`config.mk`:
```
export PLATFORM = asap7
export DESIGN_NAME = score_board
export DESIGN_NICKNAME = d
export VERILOG_FILES = /design/src/rtl/score_board.sv
export SDC_FILE = /design/constraint.sdc
export NUM_CORES = 1
export LEC_CHECK = 0
export BUFFER_PORTS_ARGS = -buffer_cell BUFx4_ASAP7_75t_R
export CORE_MARGIN = 2.5
export CORE_UTILIZATION = 25
export CORNER = BC
export DETAILED_ROUTE_END_ITERATION = 7
export HOLD_SLACK_MARGIN = 5.0
export MAX_ROUTING_LAYER = M5
export RECOVER_POWER = 25
export SLEW_MARGIN = 20
export SYNTH_ARGS = -nofsm -noshare
export SYNTH_HDL_FRONTEND = slang
export SYNTH_SLANG_ARGS = --single-unit
```
`constraint.sdc`:
```
# times in ps, capacitances in fF
create_clock -name clk -period 990 [get_ports clk]
set_input_delay 198 -clock clk [delete_from_list [all_inputs] [get_ports clk]]
set_output_delay 198 -clock clk [all_outputs]
set_load 0.5 [all_outputs]
```
`src/rtl/score_board.sv`:
```
// score_board: multi-lane score accumulator with combo multiplier and per-level high-score table.
// Revision: 1.0
`default_nettype none

module score_board #(
  parameter int NUM_LANES      = 8,
  parameter int SCORE_W        = 16,
  parameter int COMBO_W        = 8,
  parameter int POINTS_PER_HIT = 10,
  parameter int MULT_STEP      = 10,
  parameter int MAX_MULT       = 4,
  parameter int LEVEL_W        = 2
) (
  input  logic                 clk,
  input  logic                 rst,
  input  logic                 mode,
  input  logic [LEVEL_W-1:0]   level,
  input  logic [NUM_LANES-1:0] noteAction,
  input  logic [NUM_LANES-1:0] noteSuccessState,
  output logic [SCORE_W-1:0]   score,
  output logic [COMBO_W-1:0]   combo,
  output logic [3:0]           multiplier,
  output logic [SCORE_W-1:0]   best_score,
  output logic                 new_record
);

  localparam int DEPTH  = 1 << LEVEL_W;
  localparam int HITS_W = $clog2(NUM_LANES + 1);
  localparam int SUM_W  = SCORE_W + 8;

  typedef enum logic [1:0] {
    IDLE   = 2'd0,
    PLAY   = 2'd1,
    COMMIT = 2'd2
  } state_t;

  state_t               state_q, state_d;
  logic [SCORE_W-1:0]   score_q, score_d;
  logic [COMBO_W-1:0]   combo_q, combo_d;
  logic [3:0]           multiplier_q, multiplier_d;
  logic                 new_record_q, new_record_d;
  logic [LEVEL_W-1:0]   level_q, level_d;
  logic [SCORE_W-1:0]   table_q [DEPTH];
  logic [SCORE_W-1:0]   table_d [DEPTH];

  logic [HITS_W-1:0]    hits, misses;
  logic [SUM_W-1:0]     add, score_sum;
  logic [COMBO_W:0]     combo_sum;
  logic [COMBO_W-1:0]   tier;

  always_comb begin
    hits   = '0;
    misses = '0;
    for (int i = 0; i < NUM_LANES; i++) begin
      if (noteAction[i]) begin
        if (noteSuccessState[i]) hits   = hits + HITS_W'(1);
        else                     misses = misses + HITS_W'(1);
      end
    end
  end

  // Points use the multiplier earned before this cycle's hits land.
  assign add       = SUM_W'(hits) * SUM_W'(POINTS_PER_HIT) * SUM_W'(multiplier_q);
  assign score_sum = SUM_W'(score_q) + add;
  assign combo_sum = {1'b0, combo_q} + (COMBO_W + 1)'(hits);

  always_comb begin
    state_d      = state_q;
    score_d      = score_q;
    combo_d      = combo_q;
    new_record_d = new_record_q;
    level_d      = level_q;
    table_d      = table_q;

    case (state_q)
      IDLE: begin
        if (mode) begin
          state_d      = PLAY;
          score_d      = '0;
          combo_d      = '0;
          new_record_d = 1'b0;
          level_d      = level;
        end
      end
      PLAY: begin
        if (!mode) state_d = COMMIT;
        score_d = (score_sum[SUM_W-1:SCORE_W] != '0) ? {SCORE_W{1'b1}} : score_sum[SCORE_W-1:0];
        if (misses != '0)        combo_d = '0;
        else if (combo_sum[COMBO_W]) combo_d = {COMBO_W{1'b1}};
        else                     combo_d = combo_sum[COMBO_W-1:0];
      end
      COMMIT: begin
        state_d = IDLE;
        if (score_q > table_q[level_q]) begin
          table_d[level_q] = score_q;
          new_record_d     = 1'b1;
        end
      end
      default: state_d = IDLE;
    endcase

    tier = combo_d / COMBO_W'(MULT_STEP);
    if (tier >= COMBO_W'(MAX_MULT - 1)) multiplier_d = 4'(MAX_MULT);
    else                                multiplier_d = 4'(tier) + 4'd1;
  end

  always_ff @(posedge clk) begin
    if (rst) begin
      state_q      <= IDLE;
      score_q      <= '0;
      combo_q      <= '0;
      multiplier_q <= 4'd1;
      new_record_q <= 1'b0;
      level_q      <= '0;
      for (int i = 0; i < DEPTH; i++) table_q[i] <= '0;
    end else begin
      state_q      <= state_d;
      score_q      <= score_d;
      combo_q      <= combo_d;
      multiplier_q <= multiplier_d;
      new_record_q <= new_record_d;
      level_q      <= level_d;
      table_q      <= table_d;
    end
  end

  // In IDLE the display follows the live level selector; during a game it tracks the latched one.
  assign best_score = (state_q == IDLE) ? table_q[level] : table_q[level_q];
  assign score      = score_q;
  assign combo      = combo_q;
  assign multiplier = multiplier_q;
  assign new_record = new_record_q;

endmodule

`default_nettype wire

```
==> run summary <==
## Critical path
• 429 ps — Register-to-Register Setup Slack
• flip-flop — type of destination of the critical path
• input pin — kind of launch point of the worst setup path
• score[14] — worst flop-to-flop path endpoint
• noteSuccessState[0] — timing startpoint of the critical path
• FAx1 — Worst path slowest cell
• 7 — worst-path maximum fanout
• 1031 ps — data required time at the worst endpoint
• 50 ps — worst stage delay on the critical path
• input pin to flip-flop — worst setup path class
• 20 — R2R cell count
• FAx1 — Critical Path Most Common Cell
• 984 ps — endpoint arrival time on the critical path
• multiplier[1] — Crit Reg-Reg Startpoint

## Pwr
• 91.64 nW — static leakage
• 1.997 mV — Max rail drop VDD
• 3645 mW/mm2 — power per cell area

## Routing
• 1.254 mm — M3 Routed Length
• 250 — Detailed Route Iter0 Violations
• 2.854 mm — routed wire length
• 2.332 um — average routed wire per standard cell
• 1.254 mm — routed length on M2
• 0 — number of nets still failing antenna checks after routing
• 293 um — M4 wire len
• 4 — Pre-antenna DRT Iters
• 7.713 — via count normalized by instance count
• 9,441 — routed vias
• 0 — # DRC

## Timing
• 229.4 ps — slew at the pin closest to its max-slew limit
• false — setup repair after global routing missed its margin
• 0 — final number of setup-violating endpoints
• 0 — final hold violations
• 28.31% — relative slew slack
• 3.415 ps — Setup Skew
• 0 — Pins Over Slew Limit
• 48.39 ps — Min Hold Slack
• 1060 MHz — upper clock frequency limit
• 943.3 ps — final worst path period need
• 95.29% — post-route clock period utilization

## Job
• 0 — total of max-cap violations

## Finish
• 0 — diode insertion count for antenna repair
• 1,099 — Total Nets Final
• 2,133 — number of fillers in the final layout
• 27.62% — fraction of the core area covered by cells at the end of the flow
• 28.30 um2 — Storage cell area
• 81.71 um2 — area used by multi-input combinational logic
• 8.089% — area growth from synthesis to final layout
• 38.72% — share of post-route cells with drive strength above 1

## Synthesis
• 1 — yosys warns
• 54 — number of distinct library cell variants in the gate-level netlist after synthesis
• 121.3 um2 — Netlist Area Pre-Place
• 4.712% — post-synthesis adder-cell area fraction
• 1,043 — cell count after synthesis
• DFFHQNx1 — main flop type after synthesis
• 28.04% — post-synthesis simple-gate area fraction
• 0.1163 um2 — mean area per synthesized cell
• 30.54% — complex-gate fraction of the synthesized area
• 23.32% — portion of the post-synthesis area used by sequential elements
• compound AO/OA/AOI/OAI gates — main combinational cell family by area after synthesis
• 97 — synthesized flop and latch total
• 3.870% — xor and xnor fraction of the mapped netlist area
• 1,083 — Synthesized Nets
• 0% — Synth async-reset ratio

## GRT
• 5.943% — GRT Overall Usage
• 8,141 — number of global-route vias before repair
• 76 — maximum number of pins on one net before global-route repair
• 0 — total congestion overflow
• 4.365 mm — global-route wire length before repair

## Min path
• combo[0] — launch point of the worst hold path
• 2 — instance count along the most critical hold path
• flip-flop to flip-flop — worst min path class
• combo[0] — end point of the most critical hold path

## Clock network
• 16 ps — clock transition at the registers of the reported paths
• 2 — number of buffers on the longest clock path
• 0 — Post-CTS Repair Setup Buffers
• 45 ps — clock latency of the later-clocked register in the worst-skew pair
• 0 — CTS resizes
• 3 — htree depth
• BUFx8 — clock root buffer master
• 97 — clock tree sinks
• 0 — CTS hold repair buffers
• done — clock tree from TritonCTS
• 9 — number of buffers created by CTS

## Placement
• 0.6062 — global placement routability congestion
• 2.045 mm — sum of net half-perimeters after detailed placement
• 65 — port bufs

## Die
• 25.55% — starting utilization of the core area
• 80 — Rows
• 474.7 um2 — CORE AREA
• 66 — io pins
• 27.03 um — y dimension of the die
• 27.03 um — horizontal extent of the die
• 730.5 um2 — area of the die

## Outcome
• finished clean — run status

==> worst max-delay path: cells and delay by family <==
family | cells | cell delay, ps
fa+ha+maj | 12 | 377
compound gates | 4 | 70
xor+xnor | 2 | 62
simple gates | 8 | 156
buf+inv | 8 | 115
==> how the worst max path moves through the flow <==
stage,endpoint,slack [ps],cells past startpoint
2_1_floorplan,score[1],-53,30
3_5_place_dp,score[14],-31,34
3_3_place_gp,score[14],-20,34
6_report,score[14],47,34
5_1_grt,score[14],17,34
4_1_cts,score[14],20,34
==> sequential cells by signal, summed over array words and instances (netlist names) <==
register / flops
score: 16
combo: 8
level_q: 2
multiplier: 4
table_q: 64
state_q: 2
new_record: 1
==> placed cells by master, fill, tap and decap left out, types with 4 or more instances in the layout <==
cell,netlist,routed
AND5x1,7,7
OAI22x1,5,5
OR4x1,18,18
BUFx8,0,9
BUFx4,0,64
AO32x1,4,4
INVx1,122,122
MAJx2,14,14
NOR2x1,31,31
AND3x1,28,28
OR5x1,6,6
AO221x1,7,7
OA211x2,136,136
AND2x2,41,37
FAx1,19,19
OA31x2,4,4
XNOR2x2,23,23
AOI21x1,13,13
NAND2x1,138,138
DFFHQNx1,97,96
AND2x4,1,5
OR2x2,23,23
AO21x1,56,56
OAI21x1,17,17
NOR3x1,6,6
AOI211x1,8,8
BUFx3,12,11
AND4x1,14,14
OA22x2,6,6
OA21x2,42,42
AND4x2,4,4
OR3x1,44,44
AO22x1,5,5
==> cell usage after synthesis (3+ instances only) <==
library cell	count	area (um2)
FAx1	19	3.878
INVx1	122	5.336
AO221x1	7	1.021
AOI21x1	13	1.516
OR5x1	6	0.6998
AND4x2	4	0.4666
OAI21x1	17	1.983
XOR2x2	3	0.4811
BUFx3	12	1.050
AO22x1	5	0.6561
BUFx6f	5	0.7290
AOI211x1	8	1.400
AO32x1	4	0.4666
AND5x1	7	0.8165
OA22x2	6	0.8748
NAND2x2	3	0.4374
OR4x1	18	1.837
DFFHQNx1	97	28.29
AO211x2	3	0.6998
NAND2x1	138	12.07
OR2x2	23	2.012
OR3x1	44	3.849
AO21x1	56	4.899
OA31x2	4	0.8748
XNOR2x2	23	3.689
AND2x2	41	3.587
NOR2x1	31	2.712
OA21x2	42	4.287
OAI22x1	5	0.7290
AND4x1	14	1.429
AND3x1	28	2.449
MAJx2	14	1.837
BUFx2	54	3.937
AOI22x1	3	0.4374
OA211x2	136	15.86
NOR3x1	6	0.9623
==> routing by layer <==
| metal | global-route usage, % | vias to the layer above | share of wire, % |
|---|---|---|---|
| M1 | - | 3652 | - |
| M2 | 11.52 | 5275 | 44 |
| M3 | 8.087 | 488 | 44 |
| M4 | 1.739 | 26 | 10 |
| M5 | 0.9530 | 0 | 1.8 |
| M6 | - | 0 | 0 |
| M7 | - | - | 0 |
==> report_power, final <==
part           switching (mW)  internal (mW)
registers             0.00813          0.152
clock network          0.0578         0.0718
logic                  0.0946         0.0929
==> through the flow <==
step / setup slack, ps / setup TNS, ps / power [mW] / instance area, um2 / std cells
2_1_floorplan: -53.09 / -668.0 / 0.3270 / 121.6 / 1043
3_3_place_gp: -19.58 / -214.0 / 0.3527 / 127.9 / 1206
3_5_place_dp: -31.47 / -408.5 / 0.3535 / 127.9 / 1206
4_1_cts: 19.59 / 0 / 0.4797 / 130.9 / 1222
5_1_grt: 16.54 / 0 / 0.4925 / 131.1 / 1224
6_report: 46.66 / 0 / 0.4780 / 131.1 / 1224
==> final cells by class <==
cell class | instances | area share, %
Sequential cell | 97 | 21.58
Timing Repair Buffer | 78 | 5.938
Tie cell | 1 | 0.03336
Tap cell | 160 | 3.558
Clock buffer | 13 | 1.946
Multi-Input combinational cell | 747 | 62.32
Clock inverter | 3 | 0.3892
Inverter | 125 | 4.237
==> cell families after synthesis <==
kind of cell	after synthesis
XOR/XNOR	29
adder cells (fa/ha/maj)	33
flip-flops	97
AO/OA/AOI/OAI	316
AND/OR/NAND/NOR	369
other	1
buffers and inverters	198
(Power assumes the default switching activity.)
